--- src/rtl/vga_timing_gen.sv ---
// VGA raster timing generator: pixel divider, column/row counters, registered sync/blank
// decode, a look-ahead fetch position and a start/stop control that acts on frame boundaries.
module vga_timing_gen #(
   parameter int H_ACTIVE = 640,
   parameter int H_FP     = 16,
   parameter int H_SYNC   = 96,
   parameter int H_BP     = 48,
   parameter int V_ACTIVE = 480,
   parameter int V_FP     = 10,
   parameter int V_SYNC   = 2,
   parameter int V_BP     = 33,
   parameter int H_POL    = 0,
   parameter int V_POL    = 0,
   parameter int PIX_DIV  = 2,
   parameter int LEAD     = 2,
   parameter int COL_W    = 10,
   parameter int ROW_W    = 9,
   parameter int FRAME_W  = 8
) (
   input  logic               clk,
   input  logic               rstN,
   input  logic               run,
   output logic               hSync,
   output logic               vSync,
   output logic               displayActive,
   output logic [COL_W-1:0]   column,
   output logic [ROW_W-1:0]   row,
   output logic [COL_W-1:0]   fetchColumn,
   output logic [ROW_W-1:0]   fetchRow,
   output logic               fetchActive,
   output logic               pixTick,
   output logic               lineStart,
   output logic               frameStart,
   output logic [FRAME_W-1:0] frameCount,
   output logic               busy,
   output logic [1:0]         dbgState
);

   localparam int H_TOTAL = H_ACTIVE + H_FP + H_SYNC + H_BP;
   localparam int V_TOTAL = V_ACTIVE + V_FP + V_SYNC + V_BP;
   localparam int DIV_W   = (PIX_DIV > 1) ? $clog2(PIX_DIV) : 1;
   localparam logic H_ON  = (H_POL != 0);
   localparam logic V_ON  = (V_POL != 0);

   typedef enum logic [1:0] {
      S_IDLE  = 2'd0,
      S_RUN   = 2'd1,
      S_DRAIN = 2'd2
   } state_t;

   function automatic logic f_visible(input int c, input int r);
      return (c < H_ACTIVE) && (r < V_ACTIVE);
   endfunction

   function automatic logic f_hsync(input int c);
      return ((c >= H_ACTIVE + H_FP) && (c < H_ACTIVE + H_FP + H_SYNC)) ? H_ON : ~H_ON;
   endfunction

   function automatic logic f_vsync(input int r);
      return ((r >= V_ACTIVE + V_FP) && (r < V_ACTIVE + V_FP + V_SYNC)) ? V_ON : ~V_ON;
   endfunction

   state_t             r_state;
   logic [DIV_W-1:0]   r_div;
   logic [COL_W-1:0]   r_col;
   logic [ROW_W-1:0]   r_row;
   logic               r_hsync, r_vsync, r_disp;
   logic [COL_W-1:0]   r_fcol;
   logic [ROW_W-1:0]   r_frow;
   logic               r_fact;
   logic               r_pix_tick, r_line_start, r_frame_start, r_busy;
   logic [FRAME_W-1:0] r_frame_count;

   state_t             w_nstate;
   logic [DIV_W-1:0]   w_ndiv;
   logic [COL_W-1:0]   w_ncol;
   logic [ROW_W-1:0]   w_nrow;
   logic               w_tick, w_col_last, w_row_last, w_wrap, w_going;
   int                 w_fcol_i, w_frow_i;

   assign w_tick     = (r_state != S_IDLE) && (r_div == DIV_W'(PIX_DIV - 1));
   assign w_col_last = (r_col == COL_W'(H_TOTAL - 1));
   assign w_row_last = (r_row == ROW_W'(V_TOTAL - 1));
   assign w_wrap     = w_tick && w_col_last && w_row_last;
   assign w_going    = (w_nstate != S_IDLE);

   // Next counter values; every registered output decodes these so it has no lag.
   always_comb begin
      w_nstate = r_state;
      w_ndiv   = r_div;
      w_ncol   = r_col;
      w_nrow   = r_row;
      case (r_state)
         S_IDLE: begin
            w_ndiv = '0;
            w_ncol = '0;
            w_nrow = '0;
            if (run) w_nstate = S_RUN;
         end
         default: begin
            if (w_tick) begin
               w_ndiv = '0;
               if (w_col_last) begin
                  w_ncol = '0;
                  w_nrow = w_row_last ? '0 : r_row + ROW_W'(1);
               end else begin
                  w_ncol = r_col + COL_W'(1);
               end
            end else begin
               w_ndiv = r_div + DIV_W'(1);
            end
            // A dropped run only takes effect once the current frame has fully wrapped.
            if (w_wrap && !run) w_nstate = S_IDLE;
            else                w_nstate = run ? S_RUN : S_DRAIN;
         end
      endcase
   end

   always_comb begin
      w_fcol_i = int'(w_ncol) + LEAD;
      w_frow_i = int'(w_nrow);
      if (w_fcol_i >= H_TOTAL) begin
         w_fcol_i = w_fcol_i - H_TOTAL;
         w_frow_i = (w_frow_i == V_TOTAL - 1) ? 0 : w_frow_i + 1;
      end
   end

   always_ff @(posedge clk) begin
      if (!rstN) begin
         r_state       <= S_IDLE;
         r_div         <= '0;
         r_col         <= '0;
         r_row         <= '0;
         r_hsync       <= ~H_ON;
         r_vsync       <= ~V_ON;
         r_disp        <= 1'b0;
         r_fcol        <= COL_W'(LEAD);
         r_frow        <= '0;
         r_fact        <= f_visible(LEAD, 0);
         r_pix_tick    <= 1'b0;
         r_line_start  <= 1'b0;
         r_frame_start <= 1'b0;
         r_busy        <= 1'b0;
         r_frame_count <= '0;
      end else begin
         r_state       <= w_nstate;
         r_div         <= w_ndiv;
         r_col         <= w_ncol;
         r_row         <= w_nrow;
         r_hsync       <= w_going ? f_hsync(int'(w_ncol)) : ~H_ON;
         r_vsync       <= w_going ? f_vsync(int'(w_nrow)) : ~V_ON;
         r_disp        <= w_going && f_visible(int'(w_ncol), int'(w_nrow));
         r_fcol        <= COL_W'(w_fcol_i);
         r_frow        <= ROW_W'(w_frow_i);
         r_fact        <= f_visible(w_fcol_i, w_frow_i);
         r_pix_tick    <= w_tick;
         r_line_start  <= w_tick && w_col_last;
         r_frame_start <= ((r_state == S_IDLE) && run) || (w_wrap && run);
         r_busy        <= w_going;
         r_frame_count <= r_frame_count + FRAME_W'(w_wrap);
      end
   end

   assign hSync         = r_hsync;
   assign vSync         = r_vsync;
   assign displayActive = r_disp;
   assign column        = r_col;
   assign row           = r_row;
   assign fetchColumn   = r_fcol;
   assign fetchRow      = r_frow;
   assign fetchActive   = r_fact;
   assign pixTick       = r_pix_tick;
   assign lineStart     = r_line_start;
   assign frameStart    = r_frame_start;
   assign frameCount    = r_frame_count;
   assign busy          = r_busy;
   assign dbgState      = r_state;

endmodule

--- config.mk ---
export PLATFORM = ihp-sg13g2
export DESIGN_NAME = vga_timing_gen
export DESIGN_NICKNAME = d
export VERILOG_FILES = /design/src/rtl/vga_timing_gen.sv
export SDC_FILE = /design/constraint.sdc
export NUM_CORES = 1
export LEC_CHECK = 0
export BUFFER_PORTS_ARGS = -buffer_cell sg13g2_buf_2
export CORE_ASPECT_RATIO = 1.4
export CORE_MARGIN = 22
export CORE_UTILIZATION = 38
export CTS_CLUSTER_SIZE = 7
export DETAILED_ROUTE_END_ITERATION = 8
export HOLD_SLACK_MARGIN = 0.06
export PLACE_DENSITY_LB_ADDON = 0.15
export SLEW_MARGIN = 20
export SYNTH_ARGS = -nofsm -noshare
export SYNTH_HDL_FRONTEND = slang
export SYNTH_SLANG_ARGS = --single-unit
--- constraint.sdc ---
create_clock -name clk -period 5 [get_ports clk]
set_clock_uncertainty 0.2 [all_clocks]
set_input_delay 0.5 -clock clk [delete_from_list [all_inputs] [get_ports clk]]
set_output_delay 0.5 -clock clk [all_outputs]
set_load 0.01 [all_outputs]
# Word-level counts from Yosys, hierarchy flattened
# Index checks and enable logic that the tools add are counted.
[op_classes]
bitwise_logic = 1
n_reduce_logical = 18
mux = 15
n_eq_ne = 2
magnitude_cmp = 9
addsub = 7
[ops]
columns = ["cell", "n"]
rows = [
  ["two-way mux 10 bit", 4],
  ["two-way mux 9 bit", 4],
  ["< comparator 32 x 10 -> 1 bit (second input constant)", 1],
  ["< comparator 32 x 11 -> 1 bit (second input constant)", 1],
  ["two-way mux 32 bit", 1],
  ["< comparator 10 bit (second input constant)", 2],
  ["< comparator 9 bit (second input constant)", 2],
  ["subtractor 11 x 10 -> 12 bit (second input constant)", 1],
  ["adder 10 x 2 -> 11 bit (second input constant)", 1],
  ["greater-or-equal comparator 11 x 10 -> 1 bit (second input constant)", 1],
  ["logical AND 1 bit", 11],
  ["adder 10 x 1 -> 10 bit (second input constant)", 1],
  ["adder 9 x 1 -> 10 bit (second input constant)", 1],
  ["equality test 10 bit (second input constant)", 1],
  ["greater-or-equal comparator 10 bit (second input constant)", 1],
  ["adder 9 x 1 -> 9 bit (second input constant)", 1],
  ["equality test 9 x 4 -> 1 bit (second input constant)", 1],
  ["greater-or-equal comparator 9 bit (second input constant)", 1],
  ["adder 8 x 1 -> 8 bit", 1],
  ["two-way mux 2 bit", 4],
  ["nonzero test 2 bit", 2],
  ["OR reduction 3 bit", 1],
  ["zero test 2 bit", 1],
  ["two-way mux 1 bit", 2],
  ["5 further kinds", 5],
]
[word_totals]
register_bits = 57

# Depth between registers and ports, before layout
# Gate-level depths: netlist of the first run.
[depth]
word_depth = 9
mapped_depth = 11
depth_no_buf = 8

# Least setup slack after synthesis of the first run
# OpenSTA, ideal clock, no wires.
[synth_timing]
path_type = "reg2reg"
startpoint = "reg r_col[2] (netlist: column[2])"
endpoint = "reg r_frow[8] (netlist: fetchRow[8])"
path_stages_with_launch = 9
arrival_time_ns = 1.653
n_path_buf = 0
setup_slack_ns = 3.016
setup_time_ns = 0.131
cell_sequence = "dfrbpq_1 -> nand3_1 -> nor3_2 -> nand4_1 -> a221oi_1 -> nand4_1 -> a21o_1 -> or3_1 -> a21oi_1"
[synth_via]
elab_chain_len = 7
elab_cells_between_ends = 12
cone_classes = "3 x add/sub; 1 x order compare; 1 x eq/ne; 7 x mux"
[synth_lines]
columns = ["element", "line_no", "text"]
rows = [
  ["start, declared", "65", "logic [COL_W-1:0] r_col;"],
  ["start signal, assigned", "148", "r_col <= w_ncol;"],
  ["adder 10 x 1 -> 10 bit or equality test 10 bit (tied branches)", "107, 82", ""],
  ["two-way mux 10 bit", "103", "if (w_col_last) begin"],
  ["two-way mux 10 bit", "101", "if (w_tick) begin"],
  ["two-way mux 10 bit", "93", "case (r_state)"],
  ["adder 10 x 2 -> 11 bit", "120", "w_fcol_i = int'(w_ncol) + LEAD;"],
  ["greater-or-equal comparator 11 x 10 -> 1 bit", "122", "if (w_fcol_i >= H_TOTAL) begin"],
  ["two-way mux 10 bit (*)", "122", ""],
  ["end signal, assigned", "154", "r_frow <= ROW_W'(w_frow_i);"],
  ["end, declared", "69", "logic [ROW_W-1:0] r_frow;"],
]
# Every way passes the cells marked *; elsewhere a longest branch is shown, timed or not.
# A chain may end at the register's enable or synchronous reset.

# Worst setup path in the final report of the first run
[layout_timing]
startpoint = "reg r_col[6] (netlist: column[6])"
endpoint = "reg r_fact (netlist: fetchActive)"
[layout_via]
elab_chain_len = 9
elab_cells_between_ends = 17
cone_classes = "4 x add/sub; 3 x order compare; 1 x eq/ne; 8 x mux; 1 x reduce/logical"
[layout_lines]
columns = ["element", "line_no", "text"]
rows = [
  ["adder 10 x 1 -> 10 bit or equality test 10 bit (tied branches)", "107, 82", ""],
  ["two-way mux 10 bit", "103", ""],
  ["two-way mux 10 bit", "101", ""],
  ["two-way mux 10 bit", "93", ""],
  ["adder 10 x 2 -> 11 bit", "120", ""],
  ["subtractor 11 x 10 -> 12 bit or greater-or-equal comparator 11 x 10 -> 1 bit (tied branches)", "123, 122", ""],
  ["two-way mux 32 bit or two-way mux 10 bit (tied branches)", "122", ""],
  ["< comparator 32 x 11 -> 1 bit or < comparator 32 x 10 -> 1 bit (tied branches)", "52", "return (c < H_ACTIVE) && (r < V_ACTIVE);"],
  ["logical AND 1 bit (*)", "52", ""],
  ["end signal, assigned", "139", "r_fact <= f_visible(LEAD, 0);"],
  ["end signal, assigned", "155", "r_fact <= f_visible(w_fcol_i, w_frow_i);"],
  ["end, declared", "70", "logic r_fact;"],
]
# Marked as above.

==> summary.txt, run 1 <==
STA
  • Min Tclk post-route: 2.34 ns
  • Max Slew Vio Count: 0
  • Slew Limit Headroom: 0.844
  • Maximum operating frequency: 428 MHz
  • Max-fanout violation count: 0
  • Period utilization: 0.467
  • RSZ-0062 raised after global routing: no
  • Sum Neg Setup Slack: 0 ns
  • Setup violators final: 0
  • Fin. Hold Viols: 0
  • Worst slew pin tran: 0.392 ns
  • Hold Slack: 0.122 ns

GRT
  • Overall fraction of global-route tracks in use: 0.0604
  • GRT overflow: 0
  • Vias in the first global route: 2637
  • Global-route wire length before repair: 17.7 mm
  • Antenna violations before repair: 0
  • Largest net degree at the start of global routing: 9

Synthesis
  • Flop and latch count out of synthesis: 56
  • Gate count of the mapped netlist: 337
  • Post-synthesis sequential area ratio: 0.498
  • Yosys warns: 1
  • Post-Syn Area per Cell: 16.3 um2
  • Post-Syn Area: 5500 um2
  • Synth cell types: 32
  • Top FF cell, synth: dfrbpq_1

Setup path
  • CP arrival: 2.18 ns
  • Reg2reg end: fetchActive$_SDFF_PN1_
  • Crit path launch: column[6]$_SDFF_PN0_
  • Reg-to-reg setup timing slack: 2.66 ns
  • Worst Path Required: 4.84 ns
  • Reg2Reg Launch Point: column[6]$_SDFF_PN0_
  • Critical path class: flop to flop
  • FF-to-FF path depth: 9
  • Worst-path fanout max: 8
  • CP endpoint kind: flop
  • Worst setup SP type: flop

Place
  • DP Cell Count: 455
  • Input/output buffers: 58
  • Final Wtd Congestion: 0.509
  • Final HPWL DP: 9.31 mm

Clocking
  • H-tree Lvls: 3
  • Resize count post-CTS: 0
  • Max Root-Sink Buffers: 2
  • Root Buffer: buf_8
  • Post-CTS Setup Bufs: 0
  • Hold_buf cts: 0
  • CTS tree: built
  • Clock slew at reported path FFs: 0.03 ns
  • Total CTS buffers: 9
  • Sink Count: 56
  • Clock Latency Late Sink: 0.18 ns

Cells and area
  • Synthesis-to-layout area growth: 20.4%
  • Final non-filler cell total: 464
  • Antenna cells: 0
  • Layout Nets: 469
  • Proportion of layout cells with a drive suffix above 1: 0.155

Worst hold path
  • Worst Min Path Start: frameCount[7]$_SDFF_PN0_
  • Worst hold stages: 2
  • Hold endpoint: frameCount[7]$_SDFF_PN0_
  • HP Class: flop to flop

Pwr
  • Share of power burned in the clock network: 0.273
  • Int Power: 0.742 mW
  • Sw power: 0.120 mW
  • LEAKAGE: 491 nW
  • Combinational Power Share: 0.024
  • Sequential group share of total power: 0.702
  • Power Dens Cells: 130 nW/um2
  • Net Sw Frac: 0.140
  • Peak VDD IR: 0.00122 V

Floorplan
  • Die width: 146 um
  • TAP cells: 0
  • FP Rows: 37
  • Vert. Die Dim: 186 um
  • Die ar.: 27200 um2
  • I/O pin count: 59
  • Core box area: 14200 um2
  • Initial core utilization: 0.389

Route
  • Drt pass-1 iters: 4
  • Wire per inst: 24.6 um
  • Vias: 2603
  • DR vias/cell: 5.61
  • Number of DRC markers in iteration 0: 89
  • Routed Antenna Nets: 0
  • Final WL: 11.4 mm
  • Post-route DRC: 0

Job
  • Count of max-cap constraint violations: 0

Status
  • Status: finished clean
-- worst max path at each step --
| stage | end | depth (start not counted) |
|---|---|---|
| final | fetchActive$_SDFF_PN1_ | 9 |
| after global routing | fetchActive$_SDFF_PN1_ | 8 |
| after CTS | fetchRow[8]$_SDFF_PN0_ | 9 |
| after detailed placement | fetchActive$_SDFF_PN1_ | 8 |
| after global placement | fetchRow[8]$_SDFF_PN0_ | 8 |
| after floorplan | fetchRow[8]$_SDFF_PN0_ | 8 |
-- power groups by stage --
stage	registers, mW	logic, mW	clock network, mW
2_1_floorplan	0.612	0.0122	0
3_3_place_gp	0.611	0.0207	0
3_5_place_dp	0.612	0.0207	0
4_1_cts	0.605	0.0208	0.246
5_1_grt	0.605	0.0244	0.261
6_report	0.606	0.0209	0.236
-- synthesized netlist by cell type (all sizes together), types with 7 or more instances --
cell type	instances	share of area
a21o	7	0.016
inv	16	0.016
nor2	53	0.071
nand4	12	0.024
nand3	16	0.026
nor3	19	0.034
o21ai	15	0.025
and2	14	0.023
xnor2	28	0.074
a21oi	13	0.022
nand2	21	0.028
xor2	10	0.026
dfrbpq	56	0.50
buf	13	0.027
nor2b	8	0.013
-- routing by layer --
metal | global-route usage | routed length (um)
Metal4 | 0.00508 | 603
Metal3 | 0.0848 | 4530
Metal5 | 0 | 4
Metal2 | 0.163 | 6270
-- critical path, cell delays in order (launching register included) --
cell	delay (ns)
dfrbpq_1	0.21
buf_1	0.16
or2_1	0.19
or4_1	0.21
o21ai_1	0.24
a21oi_2	0.23
nand4_1	0.35
xor2_1	0.17
nor4_1	0.13
a221oi_1	0.10
-- sequential cells by signal, indices dropped and copies added (netlist names), 2 cells and up --
register	count
frameCount	8
fetchRow	9
row	9
column	10
fetchColumn	9
dbgState	2
-- area by class of cell --
cell class,count,area [um2]
clock buffers,9,212
fillers,885,7540
repair buffers,76,657
tie cells,56,406
flip-flops and latches,56,2740
multi-input cells,251,2520
inverters,16,87.1
-- layout by cell type (no fill, tap or decap), types with 4 or more instances in the layout --
cell type,instances
nor4_1,6
tiehi,56
xor2_1,10
o21ai_1,15
nand2_1,20
a21oi_1,12
nand3_1,16
a21o_1,7
xnor2_1,28
or2_1,6
dfrbpq_1,56
inv_1,16
buf_8,9
a221oi_1,4
and2_1,14
nor3_1,17
and3_1,5
buf_2,58
buf_1,18
nor2_1,52
nand4_1,12
nor2b_1,8
nand2b_1,5
-- cells by family (layout without fill, tap and decap cells) --
group / count (synthesis) / after routing / synth area share
simple gates: 173 / 173 / 0.280
flops: 56 / 56 / 0.498
compound gates: 39 / 39 / 0.0738
xor+xnor: 38 / 38 / 0.100
buf+inv: 29 / 101 / 0.0425
other cells: 1 / 56 / 0.00132
mux: 1 / 1 / 0.00330
-- stage by stage --
step	power, mW	worst slack [ns]	cell area [um2]	util
2_1_floorplan	0.624	3.02	5900	-
3_3_place_gp	0.632	2.78	6410	0.453
3_5_place_dp	0.632	2.69	6410	0.453
4_1_cts	0.872	2.68	6630	0.468
5_1_grt	0.891	2.43	6630	0.468
6_report	0.862	2.66	6630	0.468
No activity file was read; power rests on OpenSTA's default activity.
==> run 2: changes to the inputs <==
==> constraint.sdc (replaced) <==
create_clock -name clk -period 2.3 [get_ports clk]
set_clock_uncertainty 0.2 [all_clocks]
set_input_delay 0.23 -clock clk [delete_from_list [all_inputs] [get_ports clk]]
set_output_delay 0.23 -clock clk [all_outputs]
set_load 0.01 [all_outputs]
==> summary.txt, run 2 (synthesis results as in run 1) <==
Status
  • Status: finished clean

Cells and area
  • Antenna cells: 0
  • Layout Nets: 482
  • Final non-filler cell total: 477
  • Largest register FFs: 10
  • Final core utilization: 0.476
  • Most common cell after layout, fill and taps aside: buf_2
  • Proportion of layout cells with a drive suffix above 1: 0.153
  • Synthesis-to-layout area growth: 22.4%
  • Fill cell count: 899
  • Commonest non-fill, non-tap cells in the layout: buf_2 (58), dfrbpq_1 (56), tiehi (56), nor2_1 (52), buf_1 (30)

Clocking
  • Total CTS buffers: 9
  • Sink Count: 56
  • Max Root-Sink Buffers: 2
  • CTS tree: built
  • H-tree Lvls: 3
  • Root Buffer: buf_8
  • Clock Latency Late Sink: 0.18 ns
  • Clock slew at reported path FFs: 0.03 ns

Worst hold path
  • HP Class: primary input to flop
  • Worst Min Path Start: rstN

STA
  • Fin. Hold Viols: 0
  • Max-fanout violation count: 0
  • RSZ-0062 raised after global routing: yes
  • Max Slew Vio Count: 0
  • Slew Limit Headroom: 0.852
  • Min Tclk post-route: 2.24 ns
  • Worst slew pin tran: 0.371 ns
  • Final Worst Setup Slack: 0.0571 ns
  • Maximum operating frequency: 446 MHz
  • Sum Neg Setup Slack: 0 ns
  • Period utilization: 0.975
  • Setup violators final: 0

Job
  • Count of max-cap constraint violations: 0

Route
  • DR vias/cell: 5.59
  • Post-route DRC: 0
  • Final WL: 11.7 mm
  • Drt pass-1 iters: 4
  • Wire per inst: 24.6 um
  • Vias: 2665
  • Number of DRC markers in iteration 0: 106
  • Routed Antenna Nets: 0

Floorplan
  • FP Rows: 37
  • Die ar.: 27200 um2
  • Core box area: 14200 um2
  • Initial core utilization: 0.389
  • I/O pin count: 59
  • TAP cells: 0
  • Die width: 146 um
  • Vert. Die Dim: 186 um

Setup path
  • FF-to-FF path depth: 8
  • Worst setup SP type: flop
  • CP endpoint kind: flop
  • Reg2reg end: fetchRow[8]$_SDFF_PN0_
  • CP arrival: 2.10 ns
  • Worst-path fanout max: 6
  • Crit path launch: column[9]$_SDFF_PN0_
  • Critical path class: flop to flop
  • Worst setup path endpoint: fetchRow[8]$_SDFF_PN0_
  • Reg-to-reg setup timing slack: 0.06 ns
  • Worst Path Required: 2.16 ns
  • Reg2Reg Launch Point: column[9]$_SDFF_PN0_

Place
  • Input/output buffers: 58
  • Setup WS pre-CTS: 0.126 ns
  • Final Wtd Congestion: 0.514
  • Final HPWL DP: 9.39 mm
  • DP Cell Count: 463

GRT
  • Vias in the first global route: 2658
  • Overall fraction of global-route tracks in use: 0.0621
  • Antenna violations before repair: 0
  • Largest net degree at the start of global routing: 9
  • GRT overflow: 0
  • Global-route wire length before repair: 18.0 mm

Pwr
  • Power Dens Cells: 279 nW/um2
  • LEAKAGE: 479 nW
  • Peak VDD IR: 0.00321 V
-- run 2: cell count changes in the layout (fill, tap and decap cells not counted) --
cell and delta:
buf_1 +12, dlygate4sd3_1 +1, nor3_2 +1, nor3_1 -1
-- run 2: stage by stage --
stage               cell area (um2)  power [mW]  hold slack, ns
floorplan                      5900        1.36          0.0887
global placement               6470        1.38           0.109
detailed placement             6470        1.38           0.124
CTS                            6700        1.90          0.0862
global route                   6740        1.94          0.0927
finish                         6740        1.88          0.0938
-- run 2: area by class of cell --
cell class	instances	area [um2]	share of cell area
timing repair buffer	89	760	0.113
tie	56	406	0.0603
sequential	56	2740	0.407
inverter	16	87.1	0.0129
clock buffer	9	212	0.0315
multi-input combinational	251	2530	0.375
-- run 2: per-layer routing --
| layer | vias to the layer above | track usage | routed length [um] |
|---|---|---|---|
| Metal5 | - | 0 | 0 |
| Metal4 | 0 | 0.00140 | 409 |
| Metal3 | 75 | 0.0854 | 4680 |
| Metal2 | 1181 | 0.174 | 6660 |
| Metal1 | 1409 | - | - |
-- run 2: critical path: stages, from the launching register on --
cell and delay, ns:
dfrbpq_1 0.25, nand3b_1 0.29, nor3_1 0.28, nand4_1 0.20, a221oi_1 0.19, nand4_1 0.30, a21o_1 0.20, or3_1 0.13
a21oi_1 0.07
-- run 2: timing repair --
action                                  CTS  global route
setup buffers                             0             4
gates resized for setup                   0             1
hold buffers                              1             0
hold endpoints to repair                  2             0
endpoints found under the setup margin    0             4
-- run 2: worst min path at each step --
| stage | slack, ns | end | depth (start not counted) |
|---|---|---|---|
| after floorplan | 0.09 | dbgState[1]$_SDFF_PN0_ | 1 |
| after CTS | 0.09 | row[2]$_SDFF_PN0_ | 2 |
| after global routing | 0.09 | row[2]$_SDFF_PN0_ | 2 |
| final | 0.09 | row[2]$_SDFF_PN0_ | 2 |
| after detailed placement | 0.12 | frameCount[7]$_SDFF_PN0_ | 2 |
| after global placement | 0.11 | frameCount[7]$_SDFF_PN0_ | 2 |
-- run 2: report_power, final --
group          internal, mW  switching, mW
sequential             1.31        0.00312
combinational        0.0113         0.0353
clock                 0.288          0.225
total                  1.61          0.263
==> run 3: changes to the inputs <==
--- a/config.mk
+++ b/config.mk
@@ -8,10 +8,10 @@
 export BUFFER_PORTS_ARGS = -buffer_cell sg13g2_buf_2
 export CORE_ASPECT_RATIO = 1.4
 export CORE_MARGIN = 22
-export CORE_UTILIZATION = 38
+export CORE_UTILIZATION = 51
 export CTS_CLUSTER_SIZE = 7
 export DETAILED_ROUTE_END_ITERATION = 8
-export HOLD_SLACK_MARGIN = 0.06
+export HOLD_SLACK_MARGIN = 0.1
 export PLACE_DENSITY_LB_ADDON = 0.15
 export SLEW_MARGIN = 20
 export SYNTH_ARGS = -nofsm -noshare
==> constraint.sdc (replaced) <==
create_clock -name clk -period 1.9 [get_ports clk]
set_clock_uncertainty 0.2 [all_clocks]
set_input_delay 0.19 -clock clk [delete_from_list [all_inputs] [get_ports clk]]
set_output_delay 0.19 -clock clk [all_outputs]
set_load 0.01 [all_outputs]
==> summary.txt, run 3 (synthesis results as in run 1) <==
STA
  • Max-fanout violation count: 0
  • Period utilization: 0.971
  • Slew Limit Headroom: 0.885
  • RSZ-0062 raised after global routing: yes
  • Min Tclk post-route: 1.85 ns
  • Hold Slack: 0.135 ns
  • Fin. Hold Viols: 0
  • Maximum operating frequency: 542 MHz
  • Setup violators final: 0
  • Max Slew Vio Count: 0
  • Worst slew pin tran: 0.289 ns

Worst hold path
  • Worst hold stages: 2
  • HP Class: flop to flop
  • Hold endpoint: frameCount[7]$_SDFF_PN0_
  • Worst Min Path Start: frameCount[7]$_SDFF_PN0_

Floorplan
  • Die width: 132 um
  • TAP cells: 0
  • Vert. Die Dim: 167 um
  • Die ar.: 22000 um2
  • I/O pin count: 59
  • FP Rows: 32
  • Initial core utilization: 0.521
  • Core box area: 10600 um2

Route
  • Routed Antenna Nets: 0
  • Final WL: 11.6 mm
  • Wire per inst: 22.0 um
  • Number of DRC markers in iteration 0: 182
  • DR vias/cell: 5.66
  • Drt pass-1 iters: 4
  • Vias: 2972
  • Routed wl Metal4: 938 um
  • Routed wl Metal3: 4.55 mm
  • Metal2 WL: 6.07 mm
  • Post-route DRC: 0

Setup path
  • CP endpoint kind: flop
  • Worst setup SP type: flop
  • Critical path class: flop to flop
  • Reg-to-reg setup timing slack: 0.05 ns
  • Reg2Reg Launch Point: column[3]$_SDFF_PN0_
  • Reg2reg end: fetchRow[8]$_SDFF_PN0_
  • CP arrival: 1.77 ns
  • Worst-path fanout max: 6
  • FF-to-FF path depth: 10
  • Worst Path Required: 1.82 ns

Cells and area
  • Layout Nets: 523
  • Largest register FFs: 10
  • Fill cell count: 540
  • Most common cell after layout, fill and taps aside: buf_2
  • Proportion of layout cells with a drive suffix above 1: 0.189
  • Synthesis-to-layout area growth: 29.2%
  • Commonest non-fill, non-tap cells in the layout: buf_2 (69), buf_1 (65), tiehi (56), nor2_1 (52), dfrbpq_1 (50)
  • Final core utilization: 0.673
  • Antenna cells: 0

Pwr
  • Peak VDD IR: 0.00667 V
  • Power Dens Cells: 298 nW/um2
  • LEAKAGE: 246 nW

Clocking
  • Sink Count: 56
  • CTS tree: built
  • Clock Latency Late Sink: 0.25 ns
  • H-tree Lvls: 3
  • Root Buffer: buf_4
  • Max Root-Sink Buffers: 2
  • Clock slew at reported path FFs: 0.06 ns
  • Total CTS buffers: 9

GRT
  • GRT overflow: 0
  • Vias in the first global route: 2793
  • Largest net degree at the start of global routing: 9
  • Antenna violations before repair: 0
  • Global-route wire length before repair: 17.8 mm
  • Overall fraction of global-route tracks in use: 0.0718

Status
  • Status: finished clean

Job
  • Count of max-cap constraint violations: 0

Place
  • Final Wtd Congestion: 0.501
  • Final HPWL DP: 9.06 mm
  • Input/output buffers: 58
## run 3: cell types whose count changed in the layout (fill, tap and decap cells not counted), moves of 2 or more
cell / before / now
nor4_2: 0 / 3
buf_4: 0 / 9
dfrbpq_2: 0 / 6
buf_1: 30 / 65
buf_2: 58 / 69
buf_8: 9 / 0
nor4_1: 6 / 3
dfrbpq_1: 56 / 50
a21oi_2: 1 / 5
dlygate4sd3_1: 1 / 3
a21oi_1: 12 / 8
## run 3: critical path, stage by stage, from the launching register on
cell	delay, ns
dfrbpq_2	0.19
nand3_1	0.08
buf_2	0.12
nor3_2	0.17
nand4_1	0.17
a221oi_1	0.17
nand4_1	0.16
buf_2	0.13
a21o_1	0.12
or3_1	0.14
a21oi_2	0.06
## run 3: worst max path at each step
| stage | from | to | cells past startpoint |
|---|---|---|---|
| final | column[3]$_SDFF_PN0_ | fetchRow[8]$_SDFF_PN0_ | 10 |
| after global placement | column[0]$_SDFF_PN0_ | fetchActive$_SDFF_PN1_ | 10 |
| after detailed placement | column[8]$_SDFF_PN0_ | fetchActive$_SDFF_PN1_ | 9 |
| after floorplan | column[7]$_SDFF_PN0_ | fetchActive$_SDFF_PN1_ | 10 |
| after global routing | column[3]$_SDFF_PN0_ | fetchRow[8]$_SDFF_PN0_ | 10 |
| after CTS | column[0]$_SDFF_PN0_ | fetchActive$_SDFF_PN1_ | 10 |
## run 3: layout make-up
| class | count | area (um2) | area share |
|---|---|---|---|
| Clock buffer | 16 | 181 | 0.0255 |
| Inverter | 16 | 87.1 | 0.0122 |
| Multi-Input combinational cell | 251 | 2590 | 0.364 |
| Sequential cell | 56 | 2750 | 0.387 |
| Tie cell | 56 | 406 | 0.0571 |
| Timing Repair Buffer | 130 | 1100 | 0.154 |
## run 3: stage by stage
stage / worst slack [ns] / total power [mW] / instance area (um2) / setup TNS, ns / std cells
after floorplan: 0.00937 / 1.64 / 5910 / 0 / 392
after global placement: 0.0207 / 1.67 / 6680 / 0 / 489
after detailed placement: 0.00203 / 1.67 / 6680 / 0 / 489
after CTS: 0.00541 / 2.13 / 6930 / 0 / 509
after global routing: -0.0547 / 2.18 / 7110 / -0.120 / 525
final: 0.0550 / 2.12 / 7110 / 0 / 525
## run 3: timing repair
action | 4_1_cts | 5_1_grt
setup endpoints to repair | 1 | 17
resized for setup | 1 | 16
setup buffers | 1 | 16
hold endpoints to repair | 15 | 0
cloned | 0 | 0
hold buffers | 3 | 0
pin swaps | 1 | 16
## run 3: layer usage
metal | part of all wire | vias up | global-route usage
Metal3 | 0.39 | 147 | 0.102
Metal1 | - | 1504 | -
Metal5 | 0 | - | 0
Metal4 | 0.081 | 0 | 0.00147
Metal2 | 0.53 | 1321 | 0.196
## run 3: report_power, final
group          switching, mW  total (mW)  internal (mW)
sequential           0.00245        1.59           1.58
combinational         0.0467      0.0653         0.0186
clock                  0.250       0.466          0.216
